`src/rtl/pipeline_types.sv`:
```
// pipeline_types: shared rename/commit types and default sizing.
//   N_PHYS     - default physical register count
//   PREG_W     - physical register index width
//   FIFO_DEPTH - default free-buffer depth
//   P0_PHYS    - hardwired-zero physical register, never freed
//   preg_t     - physical register index type
package pipeline_types;
    localparam int N_PHYS = 64;
    localparam int PREG_W = $clog2(N_PHYS);
    localparam int FIFO_DEPTH = 8;
    localparam int P0_PHYS = 0;
    typedef logic [PREG_W-1:0] preg_t;
endpackage

```
`src/rtl/free_fifo_2w1r.sv`:
```
// free_fifo_2w1r: circular buffer taking up to two writes and one read per cycle.
//   clk, rst       - clock, synchronous active-high reset
//   wa_en, wa_data - first write, lands at the write pointer
//   wb_en, wb_data - second write, lands after the first one
//   rd_en          - pop the head entry
//   rd_data        - current head entry
//   count          - entries held
//   space          - free slots
//   empty          - no entries held
module free_fifo_2w1r #(
    parameter int W = 6,
    parameter int DEPTH = 8,
    localparam int AW = $clog2(DEPTH),
    localparam int CW = $clog2(DEPTH) + 1
) (
    input  logic          clk,
    input  logic          rst,
    input  logic          wa_en,
    input  logic [W-1:0]  wa_data,
    input  logic          wb_en,
    input  logic [W-1:0]  wb_data,
    input  logic          rd_en,
    output logic [W-1:0]  rd_data,
    output logic [CW-1:0] count,
    output logic [CW-1:0] space,
    output logic          empty
);
    logic [W-1:0] mem [DEPTH];
    logic [AW-1:0] wr_ptr, rd_ptr;

    assign rd_data = mem[rd_ptr];
    assign space = CW'(DEPTH) - count;
    assign empty = count == '0;

    always_ff @(posedge clk) begin
        if (wa_en) mem[wr_ptr] <= wa_data;
        if (wb_en) mem[wr_ptr + AW'(wa_en)] <= wb_data;
    end

    // count is tracked apart from the pointers so full and empty differ
    always_ff @(posedge clk) begin
        if (rst) begin
            wr_ptr <= '0;
            rd_ptr <= '0;
            count  <= '0;
        end else begin
            wr_ptr <= wr_ptr + AW'(wa_en) + AW'(wb_en);
            rd_ptr <= rd_ptr + AW'(rd_en);
            count  <= count + CW'(wa_en) + CW'(wb_en) - CW'(rd_en);
        end
    end
endmodule

```
`src/rtl/free_return_arbiter.sv`:
```
// free_return_arbiter: merges two ROB commit-free lanes into rename's single free port.
//   clk, rst                         - clock, synchronous active-high reset
//   commit0_valid_i, commit0_preg_i  - older lane free
//   commit1_valid_i, commit1_preg_i  - younger lane free
//   commit_ready_o                   - room for two frees this cycle
//   recover_i                        - rename checkpoint recovery, holds delivery
//   free_valid_o, free_preg_o        - one free per cycle to rename
//   occupancy_o                      - entries buffered
//   overflow_err_o                   - sticky dropped-enqueue flag
module free_return_arbiter #(
    parameter int N_PHYS = pipeline_types::N_PHYS,
    parameter int FIFO_DEPTH = pipeline_types::FIFO_DEPTH,
    parameter int P0_PHYS = pipeline_types::P0_PHYS,
    localparam int PREG_W = $clog2(N_PHYS),
    localparam int CW = $clog2(FIFO_DEPTH) + 1
) (
    input  logic              clk,
    input  logic              rst,
    input  logic              commit0_valid_i,
    input  logic [PREG_W-1:0] commit0_preg_i,
    input  logic              commit1_valid_i,
    input  logic [PREG_W-1:0] commit1_preg_i,
    output logic              commit_ready_o,
    input  logic              recover_i,
    output logic              free_valid_o,
    output logic [PREG_W-1:0] free_preg_o,
    output logic [CW-1:0]     occupancy_o,
    output logic              overflow_err_o
);
    logic q0, q1, hold, deq, recover_q, wa_en, wb_en, empty;
    logic [PREG_W-1:0] head;
    logic [CW-1:0] count, space, credit;
    logic [1:0] enq_n;

    // credit counts the slot freed by this cycle's dequeue; when short,
    // the older lane wins the single remaining slot
    always_comb begin
        q0 = commit0_valid_i && commit0_preg_i != PREG_W'(P0_PHYS);
        q1 = commit1_valid_i && commit1_preg_i != PREG_W'(P0_PHYS);
        hold = recover_i | recover_q;
        deq = !hold && !empty;
        credit = space + CW'(deq);
        enq_n = 2'(q0) + 2'(q1);
        wa_en = (q0 | q1) && credit != '0;
        wb_en = q0 && q1 && credit >= CW'(2);
    end

    assign commit_ready_o = space >= CW'(2);
    assign occupancy_o = count;

    free_fifo_2w1r #(.W(PREG_W), .DEPTH(FIFO_DEPTH)) u_fifo (
        .clk(clk),
        .rst(rst),
        .wa_en(wa_en),
        .wa_data(q0 ? commit0_preg_i : commit1_preg_i),
        .wb_en(wb_en),
        .wb_data(commit1_preg_i),
        .rd_en(deq),
        .rd_data(head),
        .count(count),
        .space(space),
        .empty(empty)
    );

    always_ff @(posedge clk) begin
        if (rst) begin
            recover_q      <= 1'b0;
            free_valid_o   <= 1'b0;
            free_preg_o    <= '0;
            overflow_err_o <= 1'b0;
        end else begin
            recover_q    <= recover_i;
            free_valid_o <= deq;
            if (deq) free_preg_o <= head;
            if (CW'(enq_n) > credit) overflow_err_o <= 1'b1;
        end
    end
endmodule

```
`config.mk`:
```
export PLATFORM = asap7
export DESIGN_NAME = free_return_arbiter
export DESIGN_NICKNAME = d
export VERILOG_FILES = /design/src/rtl/pipeline_types.sv /design/src/rtl/free_fifo_2w1r.sv /design/src/rtl/free_return_arbiter.sv
export SDC_FILE = /design/constraint.sdc
export NUM_CORES = 1
export LEC_CHECK = 0
export BUFFER_PORTS_ARGS = -buffer_cell BUFx2_ASAP7_75t_R
export CAP_MARGIN = 5
export CORE_AREA = 1 1 9.4 15.8
export CORNER = BC
export CTS_CLUSTER_DIAMETER = 8
export DETAILED_ROUTE_END_ITERATION = 10
export DIE_AREA = 0 0 10.4 16.8
export PLACE_DENSITY = 0.86
export RECOVER_POWER = 25
export SLEW_MARGIN = 20
export SYNTH_ARGS = -nofsm -noshare
export SYNTH_HDL_FRONTEND = slang
export SYNTH_HIERARCHICAL = 1
export SYNTH_MINIMUM_KEEP_SIZE = 0
export SYNTH_SLANG_ARGS = --single-unit
```
`constraint.sdc`:
```
# times in ps, capacitances in fF
create_clock -name clk -period 570 [get_ports clk]
set_input_delay 57 -clock clk [delete_from_list [all_inputs] [get_ports clk]]
set_output_delay 57 -clock clk [all_outputs]
set_load 5 [all_outputs]
```
==> results of run 1 <==
-- registers in the layout, indices dropped and copies added, names as in the netlist --
name / flops
free_preg_o: 6
overflow_err_o: 1
u_fifo/rd_ptr: 3
recover_q: 1
u_fifo/count: 4
u_fifo/mem: 48
free_valid_o: 1
u_fifo/wr_ptr: 3
-- kinds of logic after synthesis --
| logic type | count (synthesis) | synth area share, % |
|---|---|---|
| xor+xnor | 12 | 2.927 |
| buf+inv | 104 | 9.290 |
| flops | 67 | 29.71 |
| simple gates | 139 | 20.13 |
| compound gates | 205 | 37.32 |
| fa+ha+maj | 2 | 0.6208 |
-- path summary, 6_finish.rpt --
check | slack (ps) | depth (start not counted) | to | startpoint
worst min register to register | 45 | 2 | u_fifo/mem[5][1]$_DFFE_PP_ | u_fifo/mem[5][1]$_DFFE_PP_
worst max-delay path | 183 | 12 | u_fifo/count[2]$_SDFF_PP0_ | u_fifo/count[1]$_SDFF_PP0_
worst max register to register | 183 | 12 | u_fifo/count[2]$_SDFF_PP0_ | u_fifo/count[1]$_SDFF_PP0_
worst min-delay path | 24 | 2 | u_fifo/count[3]$_SDFF_PP0_ | rst
-- final cells by class --
cell class	count	area share, %
multi-input combinational	358	57.18
sequential	67	27.85
timing repair buffer	30	3.139
clock inverter	1	0.1039
tap	108	4.490
inverter	62	3.908
clock buffer	14	3.326
-- through the flow --
stage                     cell area, um2  std cells  hold WS (ps)
after detailed placement           67.74        625         45.11
final                              70.14        640         23.76
after CTS                          70.14        640         22.39
after global routing               70.14        640         21.28
after global placement             67.74        625         44.00
after floorplan                    65.76        529         42.80
-- per-layer routing --
layer	vias up	track usage [%]
M5	0	5.054
M2	2591	16.92
M7	-	0
M6	0	0
M1	1864	-
M4	56	1.746
M3	297	25.04
-- cell usage in the layout (no fill, tap or decap), drive strengths merged, types with 17 or more instances in the layout --
cell	n
DFFHQN	67
OA21	64
BUF	44
OA211	27
AND2	17
AND4	17
NAND2	34
AO211	26
AO21	58
INV	63
-- synth_stat cells (all sizes together), types with 8 or more instances --
cell	count
OR5	11
OR2	8
OA211	27
OR3	16
INV	62
AND4	17
BUF	42
AO21	58
AO211	26
DFFHQN	67
OAI21	10
XNOR2	9
AND2	17
AOI21	15
NAND2	34
OA21	64
NOR2	15
OR4	9
-- report_power, final --
group          switching, mW  total [mW]  internal [mW]  leakage (nW)
Clock                 0.0680       0.179          0.111          2.15
Sequential            0.0771       0.392          0.315          10.3
Combinational          0.310       0.622          0.312          29.3
==> key figures, run 1 <==
STA
  • Total negative slack: 0 ps
  • Fraction of the cycle the final worst path needs: 67.94%
  • RSZ-0062 raised after global routing: false
  • Worst-Margin Slew: 229.2 ps
  • Worst clock skew: 2.937 ps
  • Final Max Slew Viols: 0
  • Setup-failing EPs final: 0
  • Hold Fails Final Rpt: 0
  • Smallest setup slack after layout: 182.7 ps
  • Post-layout min period: 387.3 ps
  • Normalized max-slew margin: 28.37%
  • Maximum operating frequency: 2582 MHz

Yosys
  • Cell Area, Synth: 65.76 um2
  • Number of distinct library cells after synthesis: 34
  • Cell taking the most area after synthesis: DFFHQNx1_ASAP7_75t_R
  • Ys async rst share: 0%
  • Seq/Total Area, Yosys: 29.71%
  • Nets in the synthesized netlist: 548
  • Flip-flop and latch count after synthesis: 67
  • Area share of the leading cell type in the synthesized netlist: 29.71%
  • Cell types occupying the most area after synthesis: DFFHQNx1_ASAP7_75t_R, OA21x2_ASAP7_75t_R, AO211x2_ASAP7_75t_R
  • Avg Cell Area, Syn: 0.1243 um2
  • Yosys warns: 33
  • Most used flip-flop cell after synthesis: DFFHQNx1_ASAP7_75t_R
  • Synthesized netlist cell count: 529

GRT
  • Wire length of the first global-routing pass: 2244 um
  • Overall fraction of global-route tracks in use: 10.20%
  • Maximum number of pins on one net before global-route repair: 39
  • Grt total ovfl: 0
  • Via count of the first global-routing pass: 4563

Critical path
  • Worst path required time: 611 ps
  • Chain of cells forming the critical path: AND3x1 -> AND2x2 -> NOR2x1 -> AND3x1 -> OA21x2 -> AND3x1 -> XOR2x2 -> FAx1 -> FAx1 -> XNOR2x2 -> XNOR2x2 -> AND2x2
  • Most common cell type on the critical path: AND3x1_ASAP7_75t_R
  • Top cell family by delay on the critical path: simple AND/OR/NAND/NOR gates
  • Critical Path Max Stage Delay: 58 ps
  • Crit path max fanout: 14
  • CP Data Arrival Time: 428 ps
  • Crit path max-delay cell type: AND3x1_ASAP7_75t_R
  • Kind of critical path: reg2reg
  • Bufs and invs on worst path: 0
  • Kind of end point of the critical path: flip-flop
  • Sort of element at the start of the critical path: flip-flop

CTS
  • Cts-stage hold buffer count: 0
  • CTS clock-pin slew for the worst setup and hold paths: 17 ps
  • Clock network latency to the later pin of the worst-skew pair: 47 ps
  • Clock buffers created by TritonCTS: 9
  • Number of clock sinks seen by CTS: 67
  • Number of resized instances in the post-cts repair step: 0
  • Setup bufs post-CTS: 0
  • Clock H-tree levels: 3
  • TritonCTS clock tree: done
  • Clock tree buffer depth: 2
  • CTS root buffer: BUFx4_ASAP7_75t_R

Layout
  • Final-layout fill cell count: 614
  • Share of post-route cells with drive strength above 1: 38.72%
  • Diode insertion count for antenna repair: 0
  • Utilization after layout: 57.48%
  • Area Growth Syn to Fin: 6.674%
  • Area of the multi-input gates: 40.11 um2
  • Sequential Area: 19.54 um2
  • Layout net count: 547

Route
  • Detail Route Antenna Nets: 0
  • M2 wire length: 418 um
  • M4 routed WL: 93 um
  • Detailed-routing iteration count for the pre-antenna-repair pass: 4
  • Top layer in use: M5
  • # DRC: 0
  • Total Wirelength: 1459 um
  • Average via count per standard cell: 7.513
  • Routed wl M3: 865 um
  • Via count of the routed design: 4808
  • First-iteration detailed-routing DRC count: 161
  • Wire length per cell: 2.280 um

Placed design
  • DPL Wire Length: 1119 um
  • Pre-CTS setup slack: 181.4 ps
  • Port buffer count: 29
  • Final estimated routing congestion in global placement: 0.6114

Status
  • Result of the run: completed

Power and ir drop
  • Power consumption: 1.193 mW
  • Leakage: 41.78 nW
  • Total power divided by cell area: 17010 nW/um2
  • Highest ir drop seen on vdd: 0.003128 V

Die
  • Placeable core region: 122.0 um2
  • Die X: 10.40 um
  • Starting Density: 53.88%
  • Die Y: 16.80 um
  • Total number of placement rows: 54
  • Floorplan die area: 174.7 um2
  • Boundary pin count: 30

Run
  • Number of max-cap violations: 0

Min path
  • Worst min-delay path class: in2reg
No activity file was read; power rests on OpenSTA's default activity.
==> inputs of run 2 (changes only) <==
Clock period 570 ps to 385 ps, I/O delays scaled along.
==> key figures, run 2 (synthesized netlist as in run 1, its figures left out) <==
Placed design
  • Port buffer count: 29 (unchanged)
  • DPL Wire Length: 1123 um (+0.33%)
  • Pre-CTS setup slack: 43.23 ps (-138.1 ps)
  • Final estimated routing congestion in global placement: 0.5675 (-7.2%)

CTS
  • Cts-stage hold buffer count: 0 (unchanged)
  • Clock buffers created by TritonCTS: 9 (unchanged)
  • Clock network latency to the later pin of the worst-skew pair: 48 ps (about the same)
  • Clock tree buffer depth: 2 (unchanged)
  • Number of clock sinks seen by CTS: 67 (unchanged)
  • Number of resized instances in the post-cts repair step: 0 (unchanged)
  • CTS clock-pin slew for the worst setup and hold paths: 18 ps (about the same)
  • Setup bufs post-CTS: 0 (unchanged)
  • Clock H-tree levels: 3 (unchanged)
  • CTS root buffer: BUFx4_ASAP7_75t_R
  • TritonCTS clock tree: done

Critical path
  • Kind of end point of the critical path: flip-flop
  • Sort of element at the start of the critical path: flip-flop
  • CP Data Arrival Time: 389 ps (-39 ps)
  • Chain of cells forming the critical path: AND3x1 -> AND2x2 -> NOR2x1 -> AND3x1 -> OA21x2 -> OA22x2 -> BUFx3 -> NAND2x2 -> AOI211x1 -> NAND2x2 -> OA21x2
  • Crit path max fanout: 20 (+6)
  • Kind of critical path: reg2reg
  • Crit path max-delay cell type: DFFHQNx1_ASAP7_75t_R
  • Critical Path Max Stage Delay: 56 ps (-2 ps)
  • Worst path required time: 425 ps (-186 ps)

Layout
  • Final-layout fill cell count: 614 (unchanged)
  • Top Registers: u_fifo/mem (48), free_preg_o (6), u_fifo/count (4)
  • Register name with the most flops: u_fifo/mem
  • Layout net count: 555 (+1.5%)
  • Max reg flops: 48 (unchanged)
  • Most frequent cells in the layout: DFFHQNx1_ASAP7_75t_R, OA21x2_ASAP7_75t_R, INVx1_ASAP7_75t_R, AO21x1_ASAP7_75t_R
  • Most common library cell in the layout ignoring fill and taps: DFFHQNx1_ASAP7_75t_R
  • Diode insertion count for antenna repair: 0 (unchanged)
  • Area Growth Syn to Fin: 6.785%
  • Share of post-route cells with drive strength above 1: 39.74% (+1.0 points)

Route
  • # DRC: 0 (unchanged)
  • M4 routed WL: 90 um (-3.2%)
  • Wire length per cell: 2.213 um (-2.9%)
  • M2 wire length: 424 um (+1.4%)
  • Average via count per standard cell: 7.541 (+0.38%)
  • Detailed-routing iteration count for the pre-antenna-repair pass: 4 (unchanged)
  • Routed wl M3: 841 um (-2.8%)
  • Top layer in use: M5
  • Via count of the routed design: 4894 (+1.8%)
  • Total Wirelength: 1436 um (-1.6%)
  • Detail Route Antenna Nets: 0 (unchanged)
  • First-iteration detailed-routing DRC count: 176 (+9.3%)

Power and ir drop
  • Highest ir drop seen on vdd: 0.005168 V (+65%)
  • Net switching component of the power: 0.6747 mW (+48%)
  • Logic pwr share: 56.5% (+4.4 points)
  • Clock network power share: 11.8% (-3.2 points)
  • Sequential share of power: 31.7% (-1.2 points)
  • Cell Int Power: 1.038 mW (+41%)
  • Switching power share of the total: 39.39% (+1.2 points)
  • Total power divided by cell area: 24390 nW/um2 (+43%)
  • Leakage: 41.90 nW (+0.29%)

Die
  • Total number of placement rows: 54 (unchanged)
  • Boundary pin count: 30 (unchanged)
  • Starting Density: 53.88% (unchanged)
  • Placeable core region: 122.0 um2 (unchanged)
  • Die Y: 16.80 um (unchanged)
  • Die X: 10.40 um (unchanged)
  • Floorplan die area: 174.7 um2 (unchanged)

STA
  • Worst clock skew: 3.900 ps (+0.9626 ps)
  • Hold Fails Final Rpt: 0 (unchanged)
  • RSZ-0062 raised after global routing: false
  • Maximum operating frequency: 2860 MHz (+11%)
  • Smallest setup slack after layout: 35.29 ps (-147.4 ps)
  • Final Max Slew Viols: 0 (unchanged)
  • Total negative slack: 0 ps (unchanged)
  • Normalized max-slew margin: 57.07% (+29 points)
  • Worst-Margin Slew: 137.4 ps (-91.83 ps)
  • Setup-failing EPs final: 0 (unchanged)
  • Fraction of the cycle the final worst path needs: 90.83% (+23 points)
  • Post-layout min period: 349.7 ps (-37.57 ps)

GRT
  • Wire length of the first global-routing pass: 2229 um (-0.67%)
  • Overall fraction of global-route tracks in use: 10.09% (-0.10 points)
  • Via count of the first global-routing pass: 4624 (+1.3%)
  • Grt total ovfl: 0 (unchanged)
  • Maximum number of pins on one net before global-route repair: 26 (-33%)

Min path
  • Worst min-delay path class: in2reg

Run
  • Number of max-cap violations: 0 (unchanged)

Status
  • Result of the run: completed
## run 2: worst max-delay path, delay by kind of cell, from the launching register on
| kind | cells | cell delay (ps) |
|---|---|---|
| buffers and inverters | 1 | 24 |
| DFF | 1 | 56 |
| and+or+nand+nor | 6 | 139 |
| AOI/OAI and AO/OA | 4 | 109 |
## run 2: metal layers
| metal | up-vias | GRT usage (%) |
|---|---|---|
| M7 | - | 0 |
| M6 | 0 | 0 |
| M5 | 0 | 4.679 |
| M4 | 55 | 1.494 |
| M3 | 298 | 24.97 |
| M2 | 2660 | 17.04 |
| M1 | 1881 | - |
## run 2: area by class of cell
cell class / instances / area (um2) / share of cell area (%)
Timing Repair Buffer: 38 / 2.887 / 4.111
Sequential cell: 67 / 19.54 / 27.82
Multi-Input combinational cell: 358 / 40.11 / 57.12
Inverter: 62 / 2.741 / 3.904
Clock buffer: 13 / 1.575 / 2.243
Tap cell: 108 / 3.149 / 4.485
Clock inverter: 3 / 0.2187 / 0.3115
## run 2: path summary, 6_finish.rpt
path                              startpoint                         end  slack, ps  cells past startpoint
hold reg to reg   u_fifo/mem[5][0]$_DFFE_PP_  u_fifo/mem[5][0]$_DFFE_PP_         45                      2
hold / removal                           rst  u_fifo/count[3]$_SDFF_PP0_          5                      2
setup reg to reg  u_fifo/count[1]$_SDFF_PP0_  u_fifo/mem[3][2]$_DFFE_PP_         35                     11
setup / recovery  u_fifo/count[1]$_SDFF_PP0_  u_fifo/mem[3][2]$_DFFE_PP_         35                     11
## run 2: power by group through the flow
stage | registers, mW | clock network, mW | logic (mW)
after floorplan | 0.540 | 0 | 0.890
after global placement | 0.550 | 0 | 0.943
after detailed placement | 0.552 | 0 | 0.956
after CTS | 0.542 | 0.202 | 0.959
after global routing | 0.547 | 0.210 | 0.996
final | 0.543 | 0.203 | 0.967
## run 2: per-stage QoR
| step | instance area, um2 | util, % | hold WS, ps | power [mW] | instances |
|---|---|---|---|---|---|
| CTS | 70.23 | 57.55 | 4.855 | 1.704 | 649 |
| finish | 70.22 | 57.54 | 5.004 | 1.713 | 649 |
| detailed placement | 68.44 | 56.08 | 44.68 | 1.508 | 633 |
| floorplan | 65.76 | - | 35.18 | 1.430 | 529 |
| global route | 70.22 | 57.54 | 4.136 | 1.754 | 649 |
| global placement | 68.44 | 56.08 | 43.80 | 1.493 | 633 |
==> inputs of run 3 (changes only) <==
Settings changed: BUFFER_PORTS_ARGS -buffer_cell BUFx2_ASAP7_75t_R to not set, DONT_BUFFER_PORTS set to 1, PLACE_DENSITY 0.86 to 0.84.
==> key figures, run 3 (synthesized netlist as in run 1, its figures left out) <==
STA
  • Setup-failing EPs final: 0 (unchanged)
  • Total negative slack: 0 ps (unchanged)
  • Maximum operating frequency: 2818 MHz (-1.5%)
  • Hold Fails Final Rpt: 0 (unchanged)
  • Final Max Slew Viols: 0 (unchanged)
  • Worst-Margin Slew: 127.7 ps (-9.726 ps)
  • Worst clock skew: 2.827 ps (-1.073 ps)
  • Smallest setup slack after layout: 30.14 ps (-5.150 ps)
  • RSZ-0062 raised after global routing: false
  • Post-layout min period: 354.9 ps (+5.151 ps)
  • Normalized max-slew margin: 60.11% (+3.0 points)
  • Fraction of the cycle the final worst path needs: 92.17% (+1.3 points)

Min path
  • Hold Crit Start: commit1_preg_i[1]
  • Count of cells along the worst hold path: 2 (unchanged)
  • Hold Path Sink: u_fifo/mem[6][1]$_DFFE_PP_
  • Worst min-delay path class: in2reg

Critical path
  • Worst path required time: 422 ps (-3 ps)
  • Bufs and invs on worst path: 1 (unchanged)
  • Number of cells on the worst reg-to-reg path: 11 (unchanged)
  • Destination of the worst register-to-register timing path: u_fifo/mem[7][4]$_DFFE_PP_
  • Kind of critical path: reg2reg
  • Chain of cells forming the critical path: AND3x1 -> AND2x2 -> NOR2x1 -> AND3x1 -> OA21x2 -> OA22x2 -> BUFx3 -> XOR2x2 -> OR4x1 -> OA211x2 -> AOI21x1
  • Cell depth of the worst setup path: 11 (unchanged)
  • CP Data Arrival Time: 392 ps (+3 ps)
  • Kind of end point of the critical path: flip-flop
  • Critical Path Max Stage Delay: 56 ps (about the same)
  • Reg2Reg Setup Slack: 30 ps (-5 ps)
  • Sort of element at the start of the critical path: flip-flop
  • Most common cell type on the critical path: AND3x1_ASAP7_75t_R
  • Origin of the worst setup path: u_fifo/count[1]$_SDFF_PP0_
  • Reg2reg start: u_fifo/count[1]$_SDFF_PP0_
  • Crit path max fanout: 12 (-40%)
  • Top cell family by delay on the critical path: simple AND/OR/NAND/NOR gates
  • Crit path max-delay cell type: DFFHQNx1_ASAP7_75t_R

Route
  • Via count of the routed design: 4832 (-1.3%)
  • Detail Route Antenna Nets: 0 (unchanged)
  • First-iteration detailed-routing DRC count: 164 (-6.8%)
  • # DRC: 0 (unchanged)
  • Detailed-routing iteration count for the pre-antenna-repair pass: 4 (unchanged)
  • Total Wirelength: 1521 um (+5.9%)
  • Average via count per standard cell: 7.550 (+0.12%)
  • Wire length per cell: 2.377 um (+7.4%)

Power and ir drop
  • Leakage: 42.92 nW (+2.4%)
  • Highest ir drop seen on vdd: 0.005375 V (+4.0%)
  • Total power divided by cell area: 25720 nW/um2 (+5.4%)

CTS
  • CTS root buffer: BUFx4_ASAP7_75t_R
  • Clock H-tree levels: 3 (unchanged)
  • Clock network latency to the later pin of the worst-skew pair: 47 ps (about the same)
  • Clock tree buffer depth: 2 (unchanged)
  • Setup bufs post-CTS: 0 (unchanged)
  • Clock buffers created by TritonCTS: 9 (unchanged)
  • Number of clock sinks seen by CTS: 67 (unchanged)
  • TritonCTS clock tree: done
  • CTS clock-pin slew for the worst setup and hold paths: 18 ps (about the same)

Status
  • Result of the run: completed

Layout
  • Layout net count: 546 (-1.6%)
  • Top Registers: u_fifo/mem (48), free_preg_o (6), u_fifo/count (4)
  • Register name with the most flops: u_fifo/mem
  • Most frequent cells in the layout: DFFHQNx1_ASAP7_75t_R, OA21x2_ASAP7_75t_R, INVx1_ASAP7_75t_R, AO21x1_ASAP7_75t_R, NAND2x1_ASAP7_75t_R
  • Max reg flops: 48 (unchanged)
  • Share of post-route cells with drive strength above 1: 38.72% (-1.0 points)
  • Sequential Area: 19.54 um2 (unchanged)
  • Most common library cell in the layout ignoring fill and taps: DFFHQNx1_ASAP7_75t_R
  • Final-layout fill cell count: 583 (-5.0%)
  • Area Growth Syn to Fin: 7.805%
  • Diode insertion count for antenna repair: 0 (unchanged)
  • Area of the multi-input gates: 40.11 um2 (unchanged)

GRT
  • Grt total ovfl: 0 (unchanged)
  • Overall fraction of global-route tracks in use: 10.26% (+0.16 points)
  • Via count of the first global-routing pass: 4461 (-3.5%)
  • Wire length of the first global-routing pass: 2241 um (+0.54%)
  • Maximum number of pins on one net before global-route repair: 27 (+3.8%)

Run
  • Number of max-cap violations: 0 (unchanged)

Die
  • Total number of placement rows: 54 (unchanged)
  • Starting Density: 53.88% (unchanged)
  • Die Y: 16.80 um (unchanged)
  • Die X: 10.40 um (unchanged)
  • Placeable core region: 122.0 um2 (unchanged)
  • Floorplan die area: 174.7 um2 (unchanged)
  • Boundary pin count: 30 (unchanged)

Placed design
  • Final estimated routing congestion in global placement: 0.5865 (+3.3%)
  • DPL Wire Length: 1118 um (-0.45%)
  • Pre-CTS setup slack: 37.48 ps (-5.743 ps)
  • Port buffer count: 0 (-100%)
-- run 3: timing repair --
action | 4_1_cts | 5_1_grt
setup endpoints to repair | 0 | 0
hold buffers | 7 | 9
hold endpoints to repair | 11 | 13
gates resized for setup | 0 | 0
-- run 3: through the flow --
step           std cells  hold WS (ps)  power [mW]  area (um2)  utilization, %
2_1_floorplan        529         35.18       1.430       65.76               -
3_3_place_gp         608         34.17       1.476       66.67           54.64
3_5_place_dp         608         34.14       1.492       66.67           54.64
4_1_cts              631        0.7631       1.810       70.28           57.59
5_1_grt              640        0.1356       1.862       70.89           58.09
6_report             640         2.329       1.823       70.89           58.09
-- run 3: final cells by class --
cell class	count	area share [%]
clock buffer	15	4.258
clock inverter	1	0.1028
inverter	62	3.867
multi-input combinational	358	56.58
sequential	67	27.56
tap	108	4.443
timing repair buffer	29	3.188
-- run 3: layer usage --
metal | wire, um | global-route usage (%)
M2 | 421 | 16.88
M3 | 887 | 24.92
M4 | 118 | 2.229
M5 | 93 | 5.147
M6 | 0 | 0
M7 | 0 | 0
-- run 3: worst max path at each step --
stage,endpoint,slack (ps)
after floorplan,u_fifo/count[2]$_SDFF_PP0_,19
after global placement,u_fifo/mem[7][2]$_DFFE_PP_,46
after detailed placement,u_fifo/mem[7][4]$_DFFE_PP_,37
after CTS,u_fifo/mem[7][4]$_DFFE_PP_,36
after global routing,u_fifo/mem[7][4]$_DFFE_PP_,23
final,u_fifo/mem[7][4]$_DFFE_PP_,30
-- run 3: report_power, final --
group | internal, mW | switching [mW] | total [mW] | leakage [nW]
registers | 0.466 | 0.0721 | 0.539 | 10.3
clock network | 0.218 | 0.104 | 0.322 | 2.88
logic | 0.462 | 0.501 | 0.962 | 29.7
